[src/rtl/adc_sequencer.sv]
// rtl/adc_sequencer.sv - ADC controller sequencer: paced triggering, sample capture, timeout/error recovery.
module adc_sequencer #(
   parameter int PERIOD     = 200,
   parameter int TIMEOUT    = 400,
   parameter int RST_CYCLES = 4,
   parameter int SETTLE     = 64,
   parameter int MAX_RETRY  = 3
) (
   input  logic        clk,
   input  logic        reset,
   input  logic        run,
   input  logic [15:0] burst_len,
   output logic        adc_start,
   output logic        adc_reset,
   input  logic        adc_data_enable,
   input  logic        adc_is_error,
   input  logic [15:0] adc_data,
   output logic        sample_valid,
   input  logic        sample_ready,
   output logic [15:0] sample_data,
   output logic        sample_last,
   output logic        busy,
   output logic        fault,
   output logic        overflow,
   output logic [7:0]  error_count
);

   typedef enum logic [3:0] {
      INIT_RST,
      INIT_WAIT,
      IDLE,
      TRIGGER,
      WAIT_DATA,
      WAIT_DONE,
      WAIT_PERIOD,
      REC_RST,
      REC_WAIT,
      FAULT
   } state_t;

   localparam logic [15:0] PERIOD_LAST  = 16'(PERIOD - 1);
   localparam logic [15:0] TIMEOUT_LAST = 16'(TIMEOUT - 1);
   localparam logic [15:0] RST_LAST     = 16'(RST_CYCLES - 1);
   localparam logic [15:0] SETTLE_LAST  = 16'(SETTLE - 1);
   localparam logic [7:0]  RETRY_MAX    = 8'(MAX_RETRY);

   state_t      state, state_nx;
   logic [15:0] timer, timer_nx;
   logic [15:0] period_cnt;
   logic [15:0] burst_lat;
   logic [15:0] sample_cnt;
   logic [15:0] sample_cnt_inc;
   logic [7:0]  retry_cnt;
   logic        de_prev;

   logic period_expired;
   logic de_rise;
   logic burst_done;
   logic err_watch;
   logic start_burst;
   logic capture;
   logic recover;
   logic clear_retry;

   assign period_expired = (period_cnt == PERIOD_LAST);
   assign de_rise        = adc_data_enable & ~de_prev;
   assign sample_cnt_inc = sample_cnt + 16'd1;
   assign burst_done     = (burst_lat != 16'd0) && (sample_cnt == burst_lat);
   assign err_watch      = (state == IDLE) || (state == TRIGGER) || (state == WAIT_DATA) ||
                           (state == WAIT_DONE) || (state == WAIT_PERIOD);

   assign adc_start = (state == TRIGGER);
   assign adc_reset = (state == INIT_RST) || (state == REC_RST);
   assign busy      = (state != IDLE) && (state != FAULT);
   assign fault     = (state == FAULT);

   always_comb begin
      state_nx    = state;
      start_burst = 1'b0;
      capture     = 1'b0;
      recover     = 1'b0;
      clear_retry = 1'b0;
      case (state)
         INIT_RST:    if (timer == RST_LAST) state_nx = INIT_WAIT;
         INIT_WAIT:   if (timer == SETTLE_LAST) state_nx = IDLE;
         IDLE: begin
            if (run && period_expired) begin
               start_burst = 1'b1;
               state_nx    = TRIGGER;
            end
         end
         TRIGGER:     state_nx = WAIT_DATA;
         WAIT_DATA: begin
            if (de_rise) begin
               capture  = 1'b1;
               state_nx = WAIT_DONE;
            end else if (timer == TIMEOUT_LAST) begin
               recover  = 1'b1;
               state_nx = REC_RST;
            end
         end
         WAIT_DONE:   if (!adc_data_enable) state_nx = WAIT_PERIOD;
         WAIT_PERIOD: begin
            if (period_expired) state_nx = (!run || burst_done) ? IDLE : TRIGGER;
         end
         REC_RST:     if (timer == RST_LAST) state_nx = REC_WAIT;
         REC_WAIT: begin
            if (timer == SETTLE_LAST) begin
               if (retry_cnt > RETRY_MAX)      state_nx = FAULT;
               else if (run && !burst_done)    state_nx = TRIGGER;
               else                            state_nx = IDLE;
            end
         end
         FAULT: begin
            if (!run) begin
               clear_retry = 1'b1;
               state_nx    = IDLE;
            end
         end
         default:     state_nx = INIT_RST;
      endcase
      // A controller error overrides any progress made in the same cycle.
      if (err_watch && adc_is_error) begin
         state_nx    = REC_RST;
         recover     = 1'b1;
         capture     = 1'b0;
         start_burst = 1'b0;
      end
   end

   // WAIT_DATA starts at 1 so the timer there counts cycles since adc_start.
   always_comb begin
      timer_nx = timer + 16'd1;
      if (state_nx != state) timer_nx = (state_nx == WAIT_DATA) ? 16'd1 : 16'd0;
   end

   always_ff @(posedge clk or negedge reset) begin
      if (!reset) begin
         state        <= INIT_RST;
         timer        <= 16'd0;
         period_cnt   <= PERIOD_LAST;
         burst_lat    <= 16'd0;
         sample_cnt   <= 16'd0;
         retry_cnt    <= 8'd0;
         de_prev      <= 1'b0;
         sample_valid <= 1'b0;
         sample_data  <= 16'd0;
         sample_last  <= 1'b0;
         overflow     <= 1'b0;
         error_count  <= 8'd0;
      end else begin
         state   <= state_nx;
         timer   <= timer_nx;
         de_prev <= adc_data_enable;

         if (state_nx == TRIGGER)  period_cnt <= 16'd0;
         else if (!period_expired) period_cnt <= period_cnt + 16'd1;

         if (start_burst) begin
            burst_lat  <= burst_len;
            sample_cnt <= 16'd0;
            retry_cnt  <= 8'd0;
         end
         if (capture) begin
            sample_cnt <= sample_cnt_inc;
            retry_cnt  <= 8'd0;
         end
         if (recover) begin
            if (retry_cnt != 8'hff)   retry_cnt   <= retry_cnt + 8'd1;
            if (error_count != 8'hff) error_count <= error_count + 8'd1;
         end
         if (clear_retry) retry_cnt <= 8'd0;

         if (capture && (!sample_valid || sample_ready)) begin
            sample_valid <= 1'b1;
            sample_data  <= adc_data;
            sample_last  <= (burst_lat != 16'd0) && (sample_cnt_inc == burst_lat);
         end else begin
            if (sample_ready) sample_valid <= 1'b0;
            if (capture)      overflow     <= 1'b1;
         end
      end
   end

endmodule

[config.mk]
export PLATFORM = asap7
export DESIGN_NAME = adc_sequencer
export DESIGN_NICKNAME = d
export VERILOG_FILES = /design/src/rtl/adc_sequencer.sv
export SDC_FILE = /design/constraint.sdc
export NUM_CORES = 1
export LEC_CHECK = 0
export BUFFER_PORTS_ARGS = -buffer_cell BUFx2_ASAP7_75t_R
export CAP_MARGIN = 20
export CORE_MARGIN = 2.5
export CORE_UTILIZATION = 43
export CORNER = TC
export DETAILED_ROUTE_END_ITERATION = 16
export SYNTH_ARGS = -nofsm -noshare
export SYNTH_HDL_FRONTEND = slang
export SYNTH_SLANG_ARGS = --single-unit
[constraint.sdc]
# times in ps, capacitances in fF
create_clock -name clk -period 470 [get_ports clk]
set_input_delay 47 -clock clk [delete_from_list [all_inputs] [get_ports clk]]
set_output_delay 47 -clock clk [all_outputs]
set_load 2 [all_outputs]
; ---- Word level (Yosys, flattened, before mapping)
; Cells that the tools add are included.
[word_totals]
ff_bits = 104
input_bits = 38
output_inout_bits = 31
[classes]
addsub = 5
n_lt_le_gt_ge = 1
eq_ne = 23
n_mux = 40
bitwise = 3
reduce_logical = 23
[op_table]
columns = op, n
row1 = 16-bit two-way mux, 5
row2 = "16-bit by 1-bit adder with 16-bit output, second input constant", 3
row3 = 4-bit two-way mux, 12
row4 = 8-bit two-way mux, 5
row5 = 4-bit one-hot mux with 10 select lines, 1
row6 = 16-bit equality test, 2
row7 = "4-bit by 3-bit equality test with 1-bit output, second input constant", 5
row8 = 1-bit two-way mux, 17
row9 = "8-bit by 1-bit adder with 8-bit output, second input constant", 2
row10 = "16-bit by 2-bit equality test with 1-bit output, second input constant", 1
row11 = "16-bit by 6-bit equality test with 1-bit output, second input constant", 1
row12 = "16-bit by 8-bit equality test with 1-bit output, second input constant", 1
row13 = "16-bit by 9-bit equality test with 1-bit output, second input constant", 1
row14 = "8-bit != test, second input constant", 2
row15 = 16-bit nonzero test, 1
row16 = "4-bit by 2-bit equality test with 1-bit output, second input constant", 3
row17 = "4-bit equality test, second input constant", 2
row18 = "8-bit by 2-bit greater-than comparator with 1-bit output, second input constant", 1
row19 = 1-bit logical AND, 7
row20 = 1-bit logical OR, 7
row21 = "4-bit by 1-bit equality test with 1-bit output, second input constant", 1
row22 = 4-bit zero test, 1
row23 = "4-bit by 2-bit != test with 1-bit output, second input constant", 1
row24 = 4-bit != test, 1
row25 = 7 further kinds, 12

; ---- Longest topological paths before layout
; Gate-level depths: netlist of run 1.
[depth]
word_depth = 12
mapped_depth = 11
ltp_nobuf = 9

; ---- Worst setup path before layout of run 1
; No wires, ideal clock.
[synth_path]
path_type = register to register
start = register timer[1]
end = register timer[15]
setup_time_ps = 18.8
arrival_ps = 389.4
path_slack_ps = 61.8
stages_incl_launch_ff = 9
n_path_buf = 0
path_cell_list = DFFASRHQNx1 > OR5x1 > OR3x1 > OR3x1 > OR2x2 > OR4x1 > OR3x1 > XOR2x2 > AND2x2
[synth_between]
elab_chain_len = 7
elab_cells_between_ends = 14
cone_classes = add/sub (1) / eq/ne (4) / mux (9)
[synth_lines]
columns = element, line
row1 = "start, declared", 48  ; logic [15:0] timer, timer_nx;
row2 = "start signal, assigned", 153  ; timer <= timer_nx;
row3 = 16-bit by 9-bit equality test with 1-bit output, 97  ; end else if (timer == TIMEOUT_LAST) begin
row4 = 4-bit two-way mux, 97
row5 = 4-bit two-way mux, 94  ; if (de_rise) begin
row6 = 4-bit one-hot mux with 10 select lines, 83  ; case (state)
row7 = 4-bit two-way mux, 123  ; if (err_watch && adc_is_error) begin
row8 = 4-bit != test, 134  ; if (state_nx != state) timer_nx = (state_nx == WAIT_DATA) ? 16'd1 : 16'd0;
row9 = 16-bit two-way mux (*), 134
row10 = named net timer_nx[15], 48
; The timed path passes the listed nets; every way through them passes the cells marked *.
; A chain may end at the register's enable or synchronous reset.

; ---- Worst setup path after layout of run 1
; Ends and elaborated chain as after synthesis.

==> results of run 1 <==
==> synth_stat cells (all sizes together) <==
cell       instances
DFFASRHQN        104
INV               74
AND3              56
AO21              53
NAND2             46
OA21              38
OR3               37
BUF               30
AND2              25
AND4              22
XOR2              22
NOR2              21
OAI21             18
OR2               17
OR4               17
XNOR2             14
OR5               10
AND5               7
AOI21              7
OA211              6
AO32               3
AOI211             3
NOR3               3
AO221              2
AO22               2
AOI221             1
OA31               1
TIEHI              1
==> kinds of logic (layout without fill, tap and decap cells) <==
| logic type | count (synthesis) | in the layout | synth area share [%] |
|---|---|---|---|
| simple gates | 261 | 261 | 27.2 |
| compound gates | 134 | 134 | 15.7 |
| flops | 104 | 104 | 44.3 |
| buf+inv | 104 | 193 | 6.27 |
| xor+xnor | 36 | 36 | 6.50 |
| other cells | 1 | 104 | 0.0491 |
==> layer usage <==
layer  vias to the layer above  track usage, %  share of wire [%]
M1                        2470               -                  -
M2                        3561            15.4                 45
M3                         308            10.9                 45
M4                          51            1.40                7.0
M5                           0            1.61                2.7
M6                           0               0                  0
M7                           -               0                  0
==> power breakdown <==
part	switching (W)	internal [W]	total (W)	leakage, nW
Sequential	0.000000119	0.000170	0.000170	17.1
Clock	0.0000941	0.0000432	0.000137	1.81
Combinational	0.0000140	0.00000685	0.0000209	71.6
Total	0.000108	0.000220	0.000328	90.6
==> worst max-delay path: stages, from the launching register on <==
cell         delay (ps)
DFFASRHQNx1          82
OR5x1                70
OR3x1                45
OR3x1                40
OR2x2                34
OR4x1                50
OR3x1                37
XOR2x2               35
AND2x2               19
==> state kept, by name, indices dropped and copies added (netlist names) <==
signal	flops
state	4
sample_valid	1
overflow	1
error_count	8
sample_data	16
sample_last	1
retry_cnt	8
burst_lat	16
de_prev	1
period_cnt	16
timer	16
sample_cnt	16
==> how the worst max path moves through the flow <==
| stage | start | end | slack [ps] | depth (start not counted) |
|---|---|---|---|---|
| after floorplan | timer[1] | timer[15] | 62 | 8 |
| after global placement | timer[1] | timer[15] | 52 | 8 |
| after detailed placement | timer[1] | timer[15] | 47 | 8 |
| after CTS | timer[1] | timer[15] | 42 | 8 |
| after global routing | timer[1] | timer[15] | 30 | 8 |
| final | timer[1] | timer[15] | 40 | 8 |
==> cell usage in the layout (no fill, tap or decap), drive strengths merged <==
cell type  netlist  final
AND2            25     25
AND3            56     56
AND4            22     22
AND5             7      7
AO21            53     53
AO22             2      2
AO221            2      2
AO32             3      3
AOI21            7      7
AOI211           3      3
AOI221           1      1
BUF             30    112
CKINVDC          0      3
DFFASRHQN      104    104
INV             74     78
NAND2           46     46
NOR2            21     21
NOR3             3      3
OA21            38     38
OA211            6      6
OA31             1      1
OAI21           18     18
OR2             17     17
OR3             37     37
OR4             17     17
OR5             10     10
TIEHI            1    104
XNOR2           14     14
XOR2            22     22
==> per-stage QoR <==
step	hold WS (ps)	area (sq um)	setup slack (ps)	power (W)	utilization, %
3_3_place_gp	55.7	101	51.7	0.000194	50.1
2_1_floorplan	20.3	93.5	61.8	0.000182	-
3_5_place_dp	56.4	101	47.4	0.000194	50.1
6_report	4.16	104	40.1	0.000328	51.9
4_1_cts	3.32	104	41.7	0.000331	51.9
5_1_grt	0.629	104	30.1	0.000341	51.9
==> final cells by class <==
type | count | share of cell area, %
clock buffers | 9 | 0.881
inverters | 74 | 3.10
well taps | 104 | 2.91
repair buffers | 103 | 7.55
multi-input cells | 431 | 42.2
flip-flops and latches | 104 | 37.8
tie cells | 104 | 4.36
clock inverters | 7 | 1.20
==> what timing repair did <==
action,CTS,global route
endpoints found under the hold margin,33,0
setup buffers,0,0
hold buffers,19,0
==> metrics, run 1 <==
fin. max-slew vios=0; Reg area=39.4 sq um; Routed Antenna Nets=0; synth unique cells=33; Synth Cell Area=89.0 sq um; Yosys top cell area share=44.3%; Root Buffer=BUFx4; cell taking the most area after synthesis=DFFASRHQNx1; clock latency on the worst-skew pair=69 ps; Max H-tree Level=3; DIE WIDTH=just under 20 um; maximum vdd ir drop=about 1200 uV; Max FO, Critical Path=5; crit start category=flop; Placed Cells=between 900 and 1,000; Vert. Die Dim=between 15 and 20 um; gpl congestion=0.564; sequential share of the synthesized area=between 40 and 50%; hpwl dp=approximately 1500 um; total track usage=under 10%; syn_area_per_cell=0.139 sq um; post-synthesis instance total=640; average wire per standard cell=2.02 um; total of flip-flops plus latches after synthesis=104; HP Class=in -> async; CTS tree=built; wire length on M2=~850 um; fill cell count=1,055; Worst Skew=5.61 ps; M3 routed WL=between 800 and 900 um; Total Nets Final=approximately 870; Antenna diodes=0; required time worst endpoint=roughly 520 ps; # DRC=0; WP data arrival=482 ps; Max clock buf depth=2; crit share post-route=between 90% and 100%; drt first pass iters=4; Initial Util=44.3%; power density cells=approximately 3100 nW/um^2; total core area=approximately 200 sq um; final non-filler cell total=936; via count=6,390; Worst-path clk slew=32 ps; I/O pins=just under 70; Slew headroom=44.8%; Peak Freq=2.33 GHz; Final setup viols=0; RR Startpoint=timer[1]; IO Port Bufs=68; DR vias/cell=6.83; Area Growth Syn to Fin=17.1%; status=completed; global-route wire length before repair=3010 um; DIE AREA=376 sq um; Synthesis Warnings=1; Least-Margin Pin Slew=approximately 180 ps; r2r worst-path depth=8; Leakage=90.6 nW; r2r endpoint=timer[15]; Total Wirelength=1890 um; M4 wire len=133 um; critical path class=reg -> reg; Worst setup EP type=flop; Fin. Hold Viols=0; TritonCTS Buffers=9; min Tclk post-route=430 ps; largest net degree at the start of global routing=46; FP Rows=52; Clock Sinks=~100; post-route setup TNS=0 ps; Detailed Route Iter0 Violations=113; RSZ-0062 raised after global routing=no; post-CTS sizing=0; R2R setup slack=40 ps; max-cap viol count=0; largest cells by area after synthesis=DFFASRHQNx1 44%, AND3x1 5.5%, AO21x1 5.2%; vias in the first global route=5,732; grt total ovfl=0; ratio of cells with drive above 1 in the final layout=29.6%; area of the multi-input gates=~44 sq um
Power figures use the tool's default switching activity.
==> inputs of run 2 (changes only) <==
Settings changed: CORE_ASPECT_RATIO set to 1.1.
==> run 2 against run 1 <==
Against the previous run:
- wire length shrank 0.63%
- largest cell class unchanged
- via count is the same
- worst hold slack lost 1.1 ps
- core utilization shrank 0.42 points
- setup slack gained 0.34 ps
- power grew 3.3%
- sequential power is essentially flat
- clock skew grew 0.76 ps
- sequential cell count is the same
- critical path type unchanged
==> metrics, run 2 (synthesized netlist as in run 1, its figures left out) <==
status=completed; Worst Skew=6.37 ps; DIE WIDTH=18.7 um; M3 routed WL=929 um; post-route setup TNS=0 ps; Max H-tree Level=3; gpl congestion=0.557; largest net degree at the start of global routing=57; grt total ovfl=0; sw power=0.000110 W; Gate power share=6.2%; power density cells=3250 nW/um^2; fill cell count=1,070; Initial Util=a little over two fifths; Max clock buf depth=2; crit share post-route=91.4%; Clock power frac=around 44%; final core utilization=51.5%; I/O pins=69; via count=around 6,400; global-route wire length before repair=3030 um; CTS tree=built; Leakage=just over 90 nW; critical path launch point=timer[3]; r2r worst-path depth=8; Hold-fix buffers, CTS=18; power share of the sequential group=50.1%; CP max-delay cell=DFFASRHQNx1; R2R setup slack=between 40 and 50 ps; area of the multi-input gates=44.0 sq um; post-CTS sizing=0; TritonCTS Buffers=9; min Tclk post-route=roughly 430 ps; hpwl dp=1410 um; ratio of cells with drive above 1 in the final layout=29.8%; total core area=203 sq um; average wire per standard cell=1.99 um; Fin. Hold Viols=0; Critical Path, Cell by Cell=OR5x1 > OR3x1 > OR3x1 > OR2x2 > OR4x1 > OR3x1 > XOR2x2 > AND2x2; RSZ-0062 raised after global routing=no; FP Rows=55; Peak Freq=2.33 GHz; CP most frequent cell=OR3x1; Clock Sinks=104; Final setup viols=0; RR Startpoint=timer[3]; fin. max-slew vios=0; Root Buffer=BUFx4; HP Class=in -> async; Slew headroom=39.4%; WP data arrival=482 ps; Routed Antenna Nets=0; # DRC=0; CP Capture Point=timer[15]; Reg area=39.4 sq um; Least-Margin Pin Slew=194 ps; crit start category=flop; vias in the first global route=5,981; M4 wire len=approximately 130 um; DR top layer=M5; maximum vdd ir drop=1300 uV; clock latency on the worst-skew pair=approximately 69 ps; Worst-path clk slew=~34 ps; Detailed Route Iter0 Violations=115; post-CTS setup buffer count=0; Pint=roughly 0.00023 W; drt first pass iters=3; Total Nets Final=868; r2r endpoint=timer[15]; Worst setup EP type=flop; Antenna diodes=0; DR vias/cell=6.76; Crit path largest cell delay=82 ps; max-cap viol count=0; required time worst endpoint=522 ps; Area Growth Syn to Fin=17.3%; Total Wirelength=1880 um; wire length on M2=774 um; most frequent cells in the layout=104 x DFFASRHQNx1, 104 x TIEHIx1, 89 x BUFx2; Vert. Die Dim=20.1 um; critical path class=reg -> reg; total track usage=6.02%; DIE AREA=376 sq um; Switching Fraction=32.5%; Max FO, Critical Path=5; IO Port Bufs=68
[run 2: changes by cell type in the layout (fill, tap and decap cells not counted)]
cell	before	now
INVx5	0	4
BUFx2	86	89
CKINVDCx5p33	3	0
INVx3	4	1
BUFx10	0	1
CKINVDCx6p67	0	1
[run 2: worst max-delay path, delay by kind of cell (launching register included)]
family	cells	cell delay [ps]
XOR/XNOR	1	36
flip-flops	1	82
AND/OR/NAND/NOR	7	295
[run 2: cell type report]
class / count / share of cell area, %
clock buffer: 10 / 1.08
clock inverter: 6 / 0.796
inverter: 74 / 3.10
multi-input combinational: 431 / 42.1
sequential: 104 / 37.8
tap: 110 / 3.07
tie: 104 / 4.36
timing repair buffer: 106 / 7.75
[run 2: how the worst min path moves through the flow]
stage               slack (ps)  cells after the start        endpoint
detailed placement          59                      1         de_prev
finish                       3                      1    retry_cnt[6]
global placement            56                      1        overflow
floorplan                   20                      0   period_cnt[0]
CTS                          2                      3  sample_data[1]
global route              0.06                      3  sample_data[3]
[run 2: per-layer routing]
layer | track usage [%] | up-vias
M6 | 0 | 0
M7 | 0 | -
M4 | 1.50 | 42
M3 | 12.2 | 274
M1 | - | 2476
M5 | 1.63 | 0
M2 | 14.0 | 3598
[run 2: power groups by stage]
stage	Combinational, W	Sequential, W	Clock (W)
floorplan	0.00000638	0.000176	0
global placement	0.0000178	0.000176	0
detailed placement	0.0000178	0.000176	0
CTS	0.0000203	0.000170	0.000151
global route	0.0000226	0.000170	0.000160
finish	0.0000210	0.000170	0.000148
[run 2: stage by stage]
| stage | hold slack (ps) | power [W] | setup WS [ps] | instance area [sq um] | std cells |
|---|---|---|---|---|---|
| 4_1_cts | 1.98 | 0.000341 | 42.3 | 104 | 941 |
| 2_1_floorplan | 20.3 | 0.000182 | 61.8 | 93.5 | 743 |
| 5_1_grt | 0.0601 | 0.000352 | 30.8 | 104 | 945 |
| 3_5_place_dp | 58.6 | 0.000194 | 46.3 | 101 | 907 |
| 3_3_place_gp | 55.9 | 0.000194 | 50.0 | 101 | 907 |
| 6_report | 3.06 | 0.000339 | 40.4 | 104 | 945 |
==> inputs of run 3 (changes only) <==
Settings changed: CORE_UTILIZATION 43 to 45, PLACE_DENSITY set to 0.65.
==> run 3 against run 2 <==
Against the previous run:
- power grew 2.5%
- via count grew 1.9%
- highest routed layer unchanged
- critical endpoint unchanged
- critical path depth is the same
- clock power grew 5%
- first-iteration DRC count grew 73%
- sequential power is essentially flat
- largest cell class unchanged
- cell count shrank 0.11%
==> metrics, run 3 (synthesized netlist as in run 1, its figures left out) <==
Root Buffer=BUFx4; Crit path largest cell delay=83 ps; Final setup viols=0; WHS=4.56 ps; largest net degree at the start of global routing=56; TritonCTS Buffers=9; critical path class=reg -> reg; Reg area=39.4 sq um; max-cap viol count=0; Total Nets Final=slightly below 900; min Tclk post-route=431 ps; CP bufs+invs=0; Initial Util=between 40% and 50%; Fin. Hold Viols=0; Worst-path clk slew=33 ps; Max clock buf depth=2; post-route setup TNS=0 ps; WP data arrival=between 400 and 500 ps; total track usage=6.23%; I/O pins=69; Area Growth Syn to Fin=17.6%; Critical Path, Cell by Cell=OR5x1 > OR3x1 > OR3x1 > OR2x2 > OR4x1 > OR3x1 > XOR2x2 > AND2x2; Slew headroom=between 30% and 40%; grt total ovfl=0; Max H-tree Level=3; Total Wirelength=1910 um; clock latency on the worst-skew pair=~70 ps; drt first pass iters=4; required time worst endpoint=526 ps; Routed Antenna Nets=0; power density cells=3320 nW/um^2; post-CTS sizing=0; most frequent cells in the layout=104 x DFFASRHQNx1, 104 x TIEHIx1, 89 x BUFx2; RSZ-0062 raised after global routing=no; area of the multi-input gates=~44 sq um; DIE WIDTH=18.4 um; Clock Sinks=104; Worst setup EP type=flop; gpl congestion=about 0.58; CP delay by family, top=simple AND/OR/NAND/NOR gates; status=completed; ratio of cells with drive above 1 in the final layout=30.1%; CTS tree=built; Max FO, Critical Path=5; total power=0.000347 W; Vert. Die Dim=19.8 um; crit share post-route=91.6%; Antenna diodes=0; DIE AREA=364 sq um; fin. max-slew vios=0; Worst Skew=~6.4 ps; via count=between 6,000 and 7,000; # DRC=0; hpwl dp=1430 um; HP Class=in -> reg; Detailed Route Iter0 Violations=199; Peak Freq=~2.3 GHz; vias in the first global route=between 5,000 and 6,000; CP most frequent cell=OR3x1; setup ws final=39.4 ps; Place WS=between 40 and 50 ps; Leakage=approximately 92 nW; IO Port Bufs=68; DR vias/cell=between 6 and 7; fill cell count=1,045; total core area=191 sq um; crit start category=flop; CP max-delay cell=DFFASRHQNx1; Least-Margin Pin Slew=198 ps; global-route wire length before repair=3030 um; FP Rows=53; average wire per standard cell=2.02 um; maximum vdd ir drop=1360 uV
run 3: power by group:
| group | leakage, nW | switching, W | total [W] | internal [W] |
|---|---|---|---|---|
| combinational | 72.3 | 0.0000139 | 0.0000210 | 0.00000702 |
| clock | 2.40 | 0.0000963 | 0.000156 | 0.0000601 |
| sequential | 17.1 | 0.000000128 | 0.000170 | 0.000170 |
| total | 91.9 | 0.000110 | 0.000347 | 0.000237 |
run 3: routing by layer:
| layer | vias to the layer above | wire length, um | GRT usage, % |
|---|---|---|---|
| M2 | 3655 | 756 | 14.3 |
| M6 | 0 | 0 | 0 |
| M4 | 60 | 146 | 1.74 |
| M7 | - | 0 | 0 |
| M1 | 2481 | - | - |
| M3 | 314 | 947 | 12.6 |
| M5 | 0 | 58 | 1.60 |
run 3: path summary, 6_finish.rpt:
path / endpoint / startpoint / cells past startpoint / slack [ps]
max reg2reg: timer[15] / timer[1] / 8 / 39
min in group asynchronous: error_count[3] / reset / 2 / 10
max in group asynchronous: burst_lat[0] / reset / 3 / 340
min: sample_data[9] / adc_data[9] / 3 / 5
min reg2reg: overflow / overflow / 1 / 55
max: timer[15] / timer[1] / 8 / 39
run 3: through the flow:
| stage | area (sq um) | utilization [%] | instances |
|---|---|---|---|
| after floorplan | 93.5 | - | 743 |
| after global placement | 101 | 52.9 | 906 |
| after detailed placement | 101 | 52.9 | 906 |
| after CTS | 104 | 54.7 | 940 |
| after global routing | 105 | 54.8 | 944 |
| final | 105 | 54.8 | 944 |
run 3: layout make-up:
| class | instances | share of cell area, % |
|---|---|---|
| Sequential cell | 104 | 37.7 |
| Inverter | 74 | 3.09 |
| Timing Repair Buffer | 109 | 7.93 |
| Tie cell | 104 | 4.35 |
| Multi-Input combinational cell | 431 | 42.0 |
| Clock buffer | 11 | 1.27 |
| Clock inverter | 5 | 0.738 |
| Tap cell | 106 | 2.95 |
run 3: worst register-to-register path, stage by stage (launching register included):
cell         delay [ps]
DFFASRHQNx1          83
OR5x1                71
OR3x1                46
OR3x1                40
OR2x2                34
OR4x1                51
OR3x1                38
XOR2x2               36
AND2x2               19
run 3: repair_timing:
action / in CTS / in global routing
endpoints found under the hold margin: 17 / 5
hold buffers: 18 / 4
setup buffers: 0 / 0
